## src/rtl/cordic_unit.sv

```systemverilog
// Iterative CORDIC engine: vectoring (magnitude/angle) or rotation of a 2-D vector,
// one micro-rotation per cycle, followed by a single gain-compensation/saturation cycle.
// FRAC must not exceed 16: the angle and gain constants derive from a 2^-16 table.
module cordic_unit #(
    parameter int WIDTH = 16,
    parameter int FRAC  = 12,
    parameter int ITER  = 12
) (
    input  logic             clk,
    input  logic             rst_n,
    input  logic             in_valid,
    output logic             in_ready,
    input  logic             mode,
    input  logic [WIDTH-1:0] x_in,
    input  logic [WIDTH-1:0] y_in,
    input  logic [WIDTH-1:0] z_in,
    output logic             out_valid,
    input  logic             out_ready,
    output logic [WIDTH-1:0] x_out,
    output logic [WIDTH-1:0] y_out,
    output logic [WIDTH-1:0] z_out,
    output logic             ovf
);

    localparam int XW = WIDTH + 2;
    localparam int ZW = WIDTH + 1;
    localparam int PW = XW + FRAC + 2;
    localparam int CW = 5;

    // atan(2^-i) scaled by 2^16, rounded.
    function automatic int atan16(input int i);
        case (i)
            0:       return 51472;
            1:       return 30386;
            2:       return 16055;
            3:       return 8150;
            4:       return 4091;
            5:       return 2047;
            6:       return 1024;
            7:       return 512;
            8:       return 256;
            9:       return 128;
            10:      return 64;
            11:      return 32;
            12:      return 16;
            13:      return 8;
            14:      return 4;
            15:      return 2;
            default: return 0;
        endcase
    endfunction

    // Rescale a 2^-16 constant to 2^-FRAC with round-half-up.
    function automatic int to_frac(input int v);
        if (FRAC >= 16) begin
            return v;
        end else begin
            return (v + (1 << (15 - FRAC))) >>> (16 - FRAC);
        end
    endfunction

    localparam int PI_I = to_frac(205887);
    localparam int HALF_I = PI_I / 2;
    localparam int K_I = to_frac(39797);

    localparam logic signed [ZW-1:0] PI_Z    = ZW'(PI_I);
    localparam logic signed [ZW-1:0] HALF_Z  = ZW'(HALF_I);
    localparam logic signed [PW-1:0] K_P     = PW'(K_I);
    localparam logic signed [PW-1:0] SAT_MAX = PW'((1 << (WIDTH - 1)) - 1);
    localparam logic signed [PW-1:0] SAT_MIN = ~SAT_MAX;

    typedef enum logic [1:0] {StIdle, StIter, StGain, StDone} state_e;

    state_e               state_q, state_d;
    logic                 mode_q, mode_d;
    logic signed [XW-1:0] x_q, x_d, y_q, y_d;
    logic signed [ZW-1:0] z_q, z_d;
    logic [CW-1:0]        i_q, i_d;
    logic [WIDTH-1:0]     xo_q, xo_d, yo_q, yo_d, zo_q, zo_d;
    logic                 ovf_q, ovf_d;

    logic signed [XW-1:0] xi, yi;
    logic signed [ZW-1:0] zi, atan_c;
    logic signed [PW-1:0] px, py, sx, sy;
    logic                 ccw;
    logic signed [ZW-1:0] atan_tab [16];

    for (genvar g = 0; g < 16; g++) begin : g_atan
        assign atan_tab[g] = ZW'(to_frac(atan16(g)));
    end

    assign xi = {{2{x_in[WIDTH-1]}}, x_in};
    assign yi = {{2{y_in[WIDTH-1]}}, y_in};
    assign zi = {z_in[WIDTH-1], z_in};

    assign in_ready  = (state_q == StIdle);
    assign out_valid = (state_q == StDone);
    assign x_out     = xo_q;
    assign y_out     = yo_q;
    assign z_out     = zo_q;
    assign ovf       = ovf_q;

    // Next-state: operand load with quadrant correction, micro-rotations, gain and handoff.
    always_comb begin
        state_d = state_q;
        mode_d  = mode_q;
        x_d     = x_q;
        y_d     = y_q;
        z_d     = z_q;
        i_d     = i_q;
        xo_d    = xo_q;
        yo_d    = yo_q;
        zo_d    = zo_q;
        ovf_d   = ovf_q;
        atan_c  = atan_tab[i_q[3:0]];
        // Both modes share one rotation form; only the direction criterion differs.
        ccw     = mode_q ? (z_q >= 0) : (y_q < 0);
        px      = PW'(x_q) * K_P;
        py      = PW'(y_q) * K_P;
        sx      = px >>> FRAC;
        sy      = py >>> FRAC;

        unique case (state_q)
            StIdle: begin
                if (in_valid) begin
                    state_d = StIter;
                    mode_d  = mode;
                    i_d     = '0;
                    ovf_d   = 1'b0;
                    if (mode) begin
                        if (zi > HALF_Z) begin
                            x_d = -yi;
                            y_d = xi;
                            z_d = zi - HALF_Z;
                        end else if (zi < -HALF_Z) begin
                            x_d = yi;
                            y_d = -xi;
                            z_d = zi + HALF_Z;
                        end else begin
                            x_d = xi;
                            y_d = yi;
                            z_d = zi;
                        end
                    end else if (xi < 0) begin
                        x_d = -xi;
                        y_d = -yi;
                        z_d = (yi >= 0) ? PI_Z : -PI_Z;
                    end else begin
                        x_d = xi;
                        y_d = yi;
                        z_d = '0;
                    end
                end
            end
            StIter: begin
                if (i_q == CW'(ITER)) begin
                    state_d = StGain;
                end else begin
                    i_d = i_q + 1'b1;
                    if (ccw) begin
                        x_d = x_q - (y_q >>> i_q);
                        y_d = y_q + (x_q >>> i_q);
                        z_d = z_q - atan_c;
                    end else begin
                        x_d = x_q + (y_q >>> i_q);
                        y_d = y_q - (x_q >>> i_q);
                        z_d = z_q + atan_c;
                    end
                end
            end
            StGain: begin
                state_d = StDone;
                zo_d    = z_q[WIDTH-1:0];
                if (sx > SAT_MAX) begin
                    xo_d  = SAT_MAX[WIDTH-1:0];
                    ovf_d = 1'b1;
                end else if (sx < SAT_MIN) begin
                    xo_d  = SAT_MIN[WIDTH-1:0];
                    ovf_d = 1'b1;
                end else begin
                    xo_d = sx[WIDTH-1:0];
                end
                if (sy > SAT_MAX) begin
                    yo_d  = SAT_MAX[WIDTH-1:0];
                    ovf_d = 1'b1;
                end else if (sy < SAT_MIN) begin
                    yo_d  = SAT_MIN[WIDTH-1:0];
                    ovf_d = 1'b1;
                end else begin
                    yo_d = sy[WIDTH-1:0];
                end
            end
            StDone: begin
                if (out_ready) begin
                    state_d = StIdle;
                end
            end
            default: state_d = StIdle;
        endcase
    end

    // State registers; reset aborts any operation in flight.
    always_ff @(posedge clk or negedge rst_n) begin
        if (!rst_n) begin
            state_q <= StIdle;
            mode_q  <= 1'b0;
            x_q     <= '0;
            y_q     <= '0;
            z_q     <= '0;
            i_q     <= '0;
            xo_q    <= '0;
            yo_q    <= '0;
            zo_q    <= '0;
            ovf_q   <= 1'b0;
        end else begin
            state_q <= state_d;
            mode_q  <= mode_d;
            x_q     <= x_d;
            y_q     <= y_d;
            z_q     <= z_d;
            i_q     <= i_d;
            xo_q    <= xo_d;
            yo_q    <= yo_d;
            zo_q    <= zo_d;
            ovf_q   <= ovf_d;
        end
    end

endmodule
```

## config.mk

```make
export PLATFORM = ihp-sg13g2
export DESIGN_NAME = cordic_unit
export DESIGN_NICKNAME = d
export VERILOG_FILES = /design/src/rtl/cordic_unit.sv
export SDC_FILE = /design/constraint.sdc
export NUM_CORES = 1
export LEC_CHECK = 0
export ABC_AREA = 0
export BUFFER_PORTS_ARGS = -buffer_cell sg13g2_buf_2
export CAP_MARGIN = 20
export CORE_MARGIN = 18
export CORE_UTILIZATION = 49
export CTS_CLUSTER_SIZE = 7
export DETAILED_ROUTE_END_ITERATION = 10
export SYNTH_ARGS = -nofsm -noshare
export SYNTH_HDL_FRONTEND = slang
export SYNTH_SLANG_ARGS = --single-unit
```

## constraint.sdc

```tcl
create_clock -name clk -period 5.49 [get_ports clk]
set_clock_uncertainty 0.15 [all_clocks]
set_input_delay 0 -clock clk [delete_from_list [all_inputs] [get_ports clk]]
set_output_delay 0 -clock clk [all_outputs]
set_load 0.02 [all_outputs]
```

### Yosys cells after proc, flatten, opt, wreduce, memory -nomap -nowiden

Memories as Yosys holds them, arrays and structs flattened.
Index checks and enable logic that the tools add are counted.

* $add $sub $neg: 11
* $mul: 2
* $lt $le $gt $ge: 11
* eq/ne operators: 9
* shift operators: 2
* muxes and demuxes: 45
* bitwise logic cells: 1
* reduce and logical (&&, ||, !) cells: 7

Operators with widths (number)
* 18-bit 2-to-1 mux: 14
* 17-bit 2-to-1 mux: 10
* 18-bit case mux with 2 select lines: 2
* 16-bit 2-to-1 mux: 4
* 18-bit by 13-bit multiplier with 31-bit output, second input constant: 2
* 19-bit by 16-bit greater-than comparator with 1-bit output, second input constant: 2
* 19-bit by 16-bit < comparator with 1-bit output, second input constant: 2
* 18-bit adder: 2
* 16-bit negator with 18-bit output: 2
* 18-bit by 5-bit >>> shifter with 18-bit output: 2
* 18-bit subtractor: 2
* 17-bit case mux with 2 select lines: 1
* 18-bit by 1-bit < comparator with 1-bit output, second input constant: 1
* 16-bit by 14-bit adder with 17-bit output, second input constant: 1
* 17-bit adder: 1
* 17-bit by 1-bit >= comparator with 1-bit output, second input constant: 1
* 16-bit by 14-bit subtractor with 17-bit output, second input constant: 1
* 17-bit subtractor: 1
* 16-bit by 1-bit >= comparator with 1-bit output, second input constant: 1
* 16-bit by 14-bit greater-than comparator with 1-bit output, second input constant: 1
* 16-bit by 1-bit < comparator with 1-bit output, second input constant: 1
* 16-bit by 14-bit < comparator with 1-bit output, second input constant: 1
* 5-bit 2-to-1 mux: 2
* 5-bit case mux with 2 select lines: 1
* 17 further kinds: 30

* flip-flop bits (word level): 110
* bits in read-only memories: 272
* bits of input ports: 53
* output and inout port bits: 51
* memories kept: 1

Memories
* (no name shown): depth 16, width 17, read ports 1, clocked after memory_dff 0, wr ports 0, RTL line 115 `atan_c = atan_tab[i_q[3:0]];`

### Logic depth before layout (Yosys ltp)

Gate-level depths: netlist of run 1.

* word-level depth: 8
* mapped depth: 32

### Worst setup path after synthesis of run 1

OpenSTA, ideal clock, no wires.

* kind: flip-flop to flip-flop
* from: register i_q[1]
* to: register x_q[16]
* library setup time: 0.118 ns
* data arrival time: 3.267 ns
* data required time: 5.222 ns
* slack: 1.955 ns
* stages on the path, launching flop included: 30
* clock period less this slack: 3.535 ns
* path through: dfrbpq_1 -> buf_8 -> buf_16 -> mux2_1 -> buf_2 -> a22oi_1 -> a21oi_2 -> or4_1 -> buf_2 -> a221oi_1 -> a21oi_1 -> xnor2_1 -> a21oi_1 -> a221oi_1 -> o21ai_1 -> o21ai_1 -> buf_2 -> a221oi_1 -> buf_4 -> nor4_1 -> or4_1 -> buf_2 -> a21oi_1 -> nor2_2 -> a21oi_2 -> o21ai_1 -> a21oi_1 -> xnor2_1 -> mux2_1 -> nand2_1

* longest elaborated chain between the ends: 5
* elaborated cells between the ends (all ways): 9
* classes of those cells: 2 x add/sub; 2 x eq/ne; 1 x shift; 3 x mux; 1 x reduce/logical

Ends and longest elaborated chain
* start: declaration: RTL line 78 `logic [CW-1:0] i_q, i_d;`
* start signal: assignment: RTL line 221 `i_q <= i_d;`
* 18-bit by 5-bit >>> shifter with 18-bit output: RTL line 161, 165
* 18-bit adder or 18-bit subtractor (tied branches): RTL line 165, 161
* 18-bit 2-to-1 mux: RTL line 160 `if (ccw) begin`
* 18-bit 2-to-1 mux: RTL line 156 `if (i_q == CW'(ITER)) begin`
* 18-bit case mux with 2 select lines: RTL line 123 `unique case (state_q)`
* end signal: assignment: RTL line 207 `x_q <= '0;`
* end signal: assignment: RTL line 218 `x_q <= x_d;`
* end: declaration: RTL line 76 `logic signed [XW-1:0] x_q, x_d, y_q, y_d;`

Several ways; a longest one is shown, not always the timed one. The select of a mux whose other input is x is not followed.
A chain may end at the register's enable or synchronous reset.

### Worst setup path in the final report of run 1

* from: register i_q[1]
* to: register x_q[15]

The elaborated chain is that of the path after synthesis.

==> results of run 1 <==
==> per-stage QoR <==
step           cells  worst slack (ns)  cell area (µm²)
2_1_floorplan   4416              1.95            48400
3_3_place_gp    4358              1.02            46700
3_5_place_dp    4358             0.872            46700
4_1_cts         4407             0.682            48000
5_1_grt         4407             0.193            48000
6_report        4407             0.500            48000
==> routing by layer <==
layer / up-vias / share of wire / global-route usage
Metal4: 40 / 0.064 / 0.00381
Metal5: - / 0.0020 / 0
Metal1: 15008 / - / -
Metal2: 13940 / 0.47 / 0.293
Metal3: 1189 / 0.47 / 0.209
==> area by class of cell <==
| cell class | count | share of cell area |
|---|---|---|
| clock buffer | 17 | 0.0161 |
| clock inverter | 2 | 0.000227 |
| inverter | 148 | 0.0172 |
| multi-input combinational | 3580 | 0.762 |
| sequential | 110 | 0.112 |
| timing repair buffer | 550 | 0.0927 |
==> registers in the layout, summed over array words and instances (netlist names) <==
| register | count |
|---|---|
| z_out | 16 |
| z_q | 17 |
| i_q | 5 |
| y_q | 18 |
| y_out | 16 |
| x_q | 18 |
| state_q | 2 |
| ovf | 1 |
| mode_q | 1 |
| x_out | 16 |
==> worst min path at each step <==
stage	startpoint	end	slack (ns)	cells after the start
floorplan	rst_n	i_q[0]	-0.05	0
global placement	in_valid	state_q[0]	0.06	3
detailed placement	in_valid	state_q[0]	0.06	3
CTS	y_in[3]	x_q[3]	0.002	5
global route	y_in[3]	x_q[3]	0.01	5
finish	y_in[3]	x_q[3]	0.01	5
==> repair_timing <==
item,in CTS,in global routing
hold buffers,30,0
setup buffers,0,0
hold endpoints to repair,28,0
==> cell usage in the layout, fill, tap and decap left out, drive strengths merged <==
cell type    netlist  routed
nand3b            16      16
nand2            503     503
nor2             403     403
nand3            134     134
dfrbpq           110     110
o21ai            610     610
dlygate4sd3        0      30
nor4              21      21
xor2             102     102
a21oi            398     398
nor2b             80      80
mux4              26      26
nand4             24      24
mux2              81      81
and2              95      95
a21o             115     115
or2               81      81
buf              578     537
a22oi            155     155
a221oi            96      96
or3               17      17
or4                8       8
xnor2            368     368
nor3              92      92
and4               6       6
nand2b           139     139
inv              148     150
and3              10      10
==> logic make-up (layout without fill, tap and decap cells) <==
group / after synthesis / count (layout) / share of synthesized area
AO/OA/AOI/OAI: 1374 / 1374 / 0.284
AND/OR/NAND/NOR: 1629 / 1629 / 0.280
buffers and inverters: 726 / 717 / 0.133
multiplexers: 107 / 107 / 0.0509
XOR/XNOR: 470 / 470 / 0.141
flip-flops: 110 / 110 / 0.111
==> worst reg2reg max path, stage delays in order (launching register included) <==
cell and delay (ns):
dfrbpq_1 0.24, buf_1 0.16, buf_1 0.20, buf_1 0.22, mux2_1 0.21, mux4_1 0.22
nand2_1 0.05, nand4_1 0.38, a221oi_1 0.34, a21oi_1 0.14, xnor2_1 0.17, a21oi_1 0.07
a221oi_1 0.22, o21ai_1 0.14, o21ai_1 0.23, a221oi_1 0.21, nor4_1 0.18, or4_1 0.17
a21oi_1 0.09, nor2_2 0.14, a21oi_2 0.07, nor3_1 0.20, nor2_1 0.07, a21oi_1 0.10
a221oi_1 0.08, dlygate4sd3_1 0.42
==> metrics.txt, run 1 <==
status=finished, violations left; failing checks=fanout limit; CP max stage cell=dlygate4sd3_1; Starting Density=0.497; vias post-DR=roughly 30000; initial antenna violation count=0; largest net degree at the start of global routing=17; FF/Latch Area=0.00539 mm²; Synth Flop Type=dfrbpq_1; # rows=82; Metal2 WL=approximately 57 mm; Buffers on Ports=slightly above 100; GR Util All Layers=0.124; share of layout cells above drive strength 1=0.0368; total congestion overflow=0; DP HPWL=99.4 mm; # Taps=0; Max clock buf depth=2; # diodes=0; Startpoint Class=flop; DR WL/cell=approximately 27 µm; H-tree Lvls=4; syn_nets=4469; clk slew on worst S/H paths=0.03 ns; max-fanout violation count=1; initial DRC count=roughly 2400; Crit path depth=25; drt pass-1 iters=5; die area=between 0.1 and 0.15 mm²; Yosys cell types=39; final net count=about 4500; Routed Antenna Nets=0; vias in the first global route=28219; area share of the largest cell type after synthesis=0.114; Vias/cell=between 6 and 7; setup tns final=0 ns; last element of the critical path=x_q[15]; most common cell in the synthesized netlist=o21ai_1; final hold violation count=0; clock latency on the worst-skew pair=0.25 ns; CP max stage delay=0.42 ns; Slew Limit Fails=0; Layout area overhead=-0.765%; worst min path class=input pin to flop; Die Height=approximately 350 µm; Seq/Total Area, Yosys=0.111; Yosys top cell by area=o21ai_1; RSZ-0062 raised after global routing=no; CTS Root Cell=buf_16; Crit. End Element=flop; Metal4 routed WL=about 7.7 mm; multi-input logic area=~0.037 mm²; Yosys reg bits=110; Core Area=~0.097 mm²; Num CTS Buffers=17; critical path arrival=around 5 ns; fin crit period=4.99 ns; Synth area leaders=o21ai_1, dfrbpq_1, xnor2_1; Synth warnings=1; Die W=350 µm; worst-path fanout max=7; Crit path required time=roughly 5.5 ns; FF-to-FF path depth=25; # setup viols final=0; Synth Area per Inst=roughly 11 µm²; # fillers=about 6200; # resized after CTS=0; CTS tree=built; Synth Cell Area=~0.048 mm²; Slew headroom=0.804; r2r startpoint=i_q[1]; CTS Sinks=110; # Max-Cap Violations=0; I/O pin count=~100; hold slack=between 0.01 and 0.015 ns; family with the most delay on the worst path=compound AO/OA/AOI/OAI gates; R2R Path End=x_q[15]; Max Clk Rate=~200 MHz; global-route wire length before repair=185 mm; fin crit share=0.909; worst slew pin tran=slightly below 0.5 ns; sum of buffers and inverters on the critical path=4; Placer Congestion=around 0.57; r2r setup slk=approximately 0.50 ns; Commonest cells post-synth=o21ai_1, nand2_1, nor2_1; Total Routed Length=~120 mm; Worst Path Class, Setup=flop to flop; drc violations=0; routed wl Metal3=56.3 mm; CP startpoint=i_q[1]; Mapped Cells=4416; final core utilization=0.493
Power of run 1 is left out: the tool's default activity adds up to more than one toggle a clock period on the data nets, which glitch-free logic cannot reach.
==> inputs of run 2 (changes only) <==
--- a/config.mk
+++ b/config.mk
@@ -12,6 +12,7 @@
 export CORE_UTILIZATION = 49
 export CTS_CLUSTER_SIZE = 7
 export DETAILED_ROUTE_END_ITERATION = 10
+export RECOVER_POWER = 50
 export SYNTH_ARGS = -nofsm -noshare
 export SYNTH_HDL_FRONTEND = slang
 export SYNTH_SLANG_ARGS = --single-unit
==> run 2 against run 1 <==
Core utilization fell by 0.097 points. Cell count unchanged. Fmax is 0.35% lower. The run still ends with fanout limit unresolved. Worst setup slack worse by 0.018 ns. Die area did not move. Largest cell class unchanged. Via count increased by 0.19%. Flip-flop and latch count is the same. Critical path type unchanged. Design area decreased by 0.20%. Sequential share of layout area is essentially flat. Non-clock buffer count is the same. Worst hold slack improved by 0.0095 ns. Register-to-register slack lost 0.02 ns.
==> metrics.txt, run 2 (synthesized netlist as in run 1, its figures left out) <==
total congestion overflow=0; last element of the critical path=x_q[15]; DR WL/cell=about 27 µm; Max clock buf depth=2; initial DRC count=between 2000 and 2500; CP max stage delay=0.41 ns; # setup viols final=0; CTS Root Cell=buf_16; r2r setup slk=0.48 ns; dpl cells=around 4400; Num CTS Buffers=17; clock latency on the worst-skew pair=roughly 0.25 ns; Crit. End Element=flop; setup ws final=between 0.4 and 0.5 ns; fin cells=4407; Worst Path Class, Setup=flop to flop; Post-CTS Setup Bufs=0; GR Util Metal4=0.00381; Top Usage Layer GRT=Metal2; fin crit period=roughly 5 ns; final hold violation count=0; DP HPWL=slightly below 100 mm; r2r startpoint=i_q[1]; RSZ-0062 raised after global routing=no; commonest non-fill, non-tap cells in the layout=o21ai_1, nand2_1, buf_1; Slew headroom=0.803; Top Registers=x_q (18), y_q (18), z_q (17); GR Util All Layers=0.124; drt pass-1 iters=5; die area=0.123 mm²; # Taps=0; Die Height=~350 µm; Routed Antenna Nets=0; # rows=82; global-route wire length before repair=185 mm; Slew Limit Fails=0; Buffers on Ports=a little over 100; initial antenna violation count=0; Startpoint Class=flop; FF-to-FF path depth=25; Total Routed Length=approximately 120 mm; CP startpoint=i_q[1]; CTS Sinks=between 100 and 150; vias post-DR=around 30000; # Max-Cap Violations=0; Layout area overhead=-0.960%; drc violations=0; setup tns final=0 ns; vias in the first global route=28219; status=finished, violations left; CTS tree=built; commonest non-fill, non-tap cell in the layout=o21ai_1; largest net degree at the start of global routing=17; worst-path fanout max=7; Vias/cell=a little under 7; final net count=4460; share of layout cells above drive strength 1=0.0250; worst slew pin tran=around 0.5 ns; Placer Congestion=0.573; Die W=roughly 350 µm; Max Clk Rate=around 200 MHz; worst min path class=input pin to flop; fin crit share=0.912; max-fanout violation count=1; R2R Path End=x_q[15]; clk slew on worst S/H paths=about 0.030 ns; I/O pin count=between 100 and 150; CP max stage cell=dlygate4sd3_1; failing checks=fanout limit; Core Area=about 0.097 mm²; H-tree Lvls=4; critical path arrival=approximately 5.0 ns; Metal3 Resource Use GR=0.209; # diodes=0; Crit path required time=roughly 5.5 ns; Global Route Metal2 Usage=0.293; Starting Density=0.497; worst slack, placed=a little under 0.9 ns
-- run 2: cell types whose count changed in the layout (fill, tap and decap cells not counted) --
cell | previous run | this run
buf_1 | 416 | 468
buf_2 | 104 | 52
-- run 2: worst max-delay path: cells and delay by family, from the launching register on --
| kind | cells | cell delay, ns |
|---|---|---|
| AO/OA/AOI/OAI | 11 | 1.71 |
| XOR/XNOR | 1 | 0.18 |
| buffers and inverters | 4 | 0.99 |
| flip-flops | 1 | 0.23 |
| multiplexers | 2 | 0.43 |
| AND/OR/NAND/NOR | 7 | 1.21 |
-- run 2: layout make-up --
type	count	area, µm²
fill	6261	49400
multi-input combinational	3580	36600
sequential	110	5390
timing repair buffer	550	4360
inverter	148	824
clock buffer	17	771
clock inverter	2	10.9
-- run 2: layer usage --
layer	up-vias	routed length [µm]
Metal3	1197	56000
Metal1	15008	-
Metal5	-	352
Metal2	13982	56400
Metal4	46	7890
-- run 2: what timing repair did --
| item | 4_1_cts | 5_1_grt |
|---|---|---|
| hold endpoints to repair | 28 | 0 |
| hold buffers | 30 | 0 |
| resized for setup | 0 | 0 |
-- run 2: how the worst min path moves through the flow --
stage          startpoint  cells past startpoint         end
2_1_floorplan       rst_n                      0      i_q[0]
3_3_place_gp     in_valid                      3  state_q[0]
3_5_place_dp     in_valid                      3  state_q[0]
4_1_cts           y_in[3]                      5      x_q[3]
5_1_grt           y_in[3]                      5      x_q[3]
6_report          y_in[3]                      5      x_q[3]
-- run 2: metrics by stage --
stage               cell area [µm²]  hold WS [ns]   util
finish                        47900        0.0197  0.492
global route                  47900        0.0128  0.492
CTS                           48000       0.00176  0.493
detailed placement            46700        0.0616  0.480
global placement              46700        0.0583  0.480
floorplan                     48400       -0.0530      -
Power of run 2 is left out for the same reason.
==> inputs of run 3 (changes only) <==
--- a/config.mk
+++ b/config.mk
@@ -7,11 +7,13 @@
 export LEC_CHECK = 0
 export ABC_AREA = 0
 export BUFFER_PORTS_ARGS = -buffer_cell sg13g2_buf_2
-export CAP_MARGIN = 20
+export CELL_PAD_IN_SITES_DETAIL_PLACEMENT = 1
+export CELL_PAD_IN_SITES_GLOBAL_PLACEMENT = 2
 export CORE_MARGIN = 18
-export CORE_UTILIZATION = 49
+export CORE_UTILIZATION = 43
 export CTS_CLUSTER_SIZE = 7
 export DETAILED_ROUTE_END_ITERATION = 10
+export PLACE_DENSITY = 0.88
 export RECOVER_POWER = 50
 export SYNTH_ARGS = -nofsm -noshare
 export SYNTH_HDL_FRONTEND = slang
==> run 3 against run 2 <==
The flow still finishes with violations (fanout limit). Sequential share of layout area barely moved. Worst setup slack gained 0.071 ns. Register-to-register slack improved by 0.07 ns. Non-clock buffer count is 2 higher. Core utilization decreased by 6.2 points. Critical endpoint is now y_q[16]. First-iteration DRC count shrank 17%. Die area increased by 12%.
==> metrics.txt, run 3 (synthesized netlist as in run 1, its figures left out) <==
Die W=about 370 µm; I/O pin count=104; Placer Congestion=roughly 0.52; Slew headroom=0.789; vias post-DR=roughly 30000; Die Height=about 370 µm; Startpoint Class=flop; final instance area=around 0.048 mm²; final hold violation count=0; worst slew pin tran=~0.53 ns; placed inst area=~0.047 mm²; # rows=between 80 and 90; largest net degree at the start of global routing=17; fin cells=about 4400; commonest non-fill, non-tap cells in the layout=o21ai_1, nand2_1, buf_1; CTS Root Cell=buf_16; Num CTS Buffers=17; global-route wire length before repair=between 200 and 250 mm; clk slew on worst S/H paths=0.03 ns; die area=about 0.14 mm²; initial DRC count=between 1500 and 2000; Routed Antenna Nets=0; dpl cells=around 4400; share of layout cells above drive strength 1=0.0247; H-tree Lvls=4; Total Routed Length=~130 mm; Buffers on Ports=slightly above 100; Vias/cell=6.85; CTS Sinks=110; Core Area=approximately 0.11 mm²; Crit path required time=5.44 ns; initial antenna violation count=0; clock latency on the worst-skew pair=between 0.2 and 0.3 ns; max-fanout violation count=1; setup tns final=0 ns; hold slack=between 0.02 and 0.025 ns; final net count=about 4500; # Taps=0; DP HPWL=approximately 110 mm; status=finished, violations left; drt pass-1 iters=5; Max clock buf depth=2; Post-CTS Setup Bufs=0; Top Registers=x_q (18), y_q (18), z_q (17); # setup viols final=0; GR Util All Layers=0.125; Worst Path Class, Setup=flop to flop; Slew Limit Fails=0; drc violations=0; vias in the first global route=just over 30000; worst-path fanout max=7; CTS tree=built; # fillers=just under 9000; DR WL/cell=approximately 30 µm; # Max-Cap Violations=0; failing checks=fanout limit; Layout area overhead=-0.934%; fin crit period=4.94 ns; commonest non-fill, non-tap cell in the layout=o21ai_1; worst min path class=input pin to flop; # diodes=0; fin crit share=0.899; critical path arrival=~5 ns; RSZ-0062 raised after global routing=no; Max Clk Rate=a little over 200 MHz; Crit. End Element=flop; total congestion overflow=0; Starting Density=0.434
==> run 3: cell types whose count changed in the layout (fill, tap and decap cells not counted) <==
cell and change:
buf_2 -1, buf_1 +3
==> run 3: repair_timing <==
action / 4_1_cts / 5_1_grt
resized for setup: 0 / 0
hold buffers: 30 / 0
hold endpoints to repair: 25 / 0
==> run 3: final cells by class <==
| class | count | area (µm²) | area share |
|---|---|---|---|
| Clock buffer | 17 | 771 | 0.0161 |
| Clock inverter | 2 | 10.9 | 0.000227 |
| Inverter | 148 | 824 | 0.0172 |
| Multi-Input combinational cell | 3580 | 36600 | 0.763 |
| Sequential cell | 110 | 5390 | 0.112 |
| Timing Repair Buffer | 552 | 4370 | 0.0912 |
==> run 3: routing by layer <==
layer | up-vias | wire [µm] | GRT usage | share of wire
Metal4 | 25 | 6460 | 0.00244 | 0.048
Metal5 | - | 298 | 0.000518 | 0.0022
Metal1 | 15016 | - | - | -
Metal3 | 891 | 61800 | 0.206 | 0.46
Metal2 | 14291 | 66300 | 0.299 | 0.49
==> run 3: final timing paths <==
kind / from / end / slack [ns] / cells past startpoint
max: i_q[1] / y_q[16] / 0.55 / 25
min: x_in[3] / x_q[3] / 0.02 / 5
max reg2reg: i_q[1] / y_q[16] / 0.55 / 25
min reg2reg: y_out[5] / y_out[5] / 0.13 / 2
max in group asynchronous: rst_n / x_out[6] / 3.75 / 6
min in group asynchronous: rst_n / z_out[11] / 0.28 / 2
==> run 3: through the flow <==
step	utilization	setup WS [ns]
finish	0.430	0.553
global placement	0.420	0.992
floorplan	-	1.95
global route	0.430	0.322
CTS	0.431	0.783
detailed placement	0.420	0.752
==> run 3: worst max-delay path, stage by stage (launching register included) <==
cell	delay, ns
dfrbpq_1	0.25
buf_1	0.25
buf_1	0.23
mux2_1	0.22
mux2_1	0.13
a221oi_1	0.44
a21o_1	0.30
nand2_1	0.10
a221oi_1	0.19
a221oi_1	0.17
a221oi_1	0.23
nor4_2	0.12
o21ai_1	0.27
a21oi_1	0.17
nor4_2	0.22
o21ai_1	0.15
a21oi_2	0.12
a21o_1	0.17
a21o_1	0.13
o21ai_1	0.09
o21ai_1	0.08
nand2_2	0.14
a21oi_2	0.11
xor2_1	0.16
a21o_1	0.14
a22oi_1	0.07
Power of run 3 is left out for the same reason.
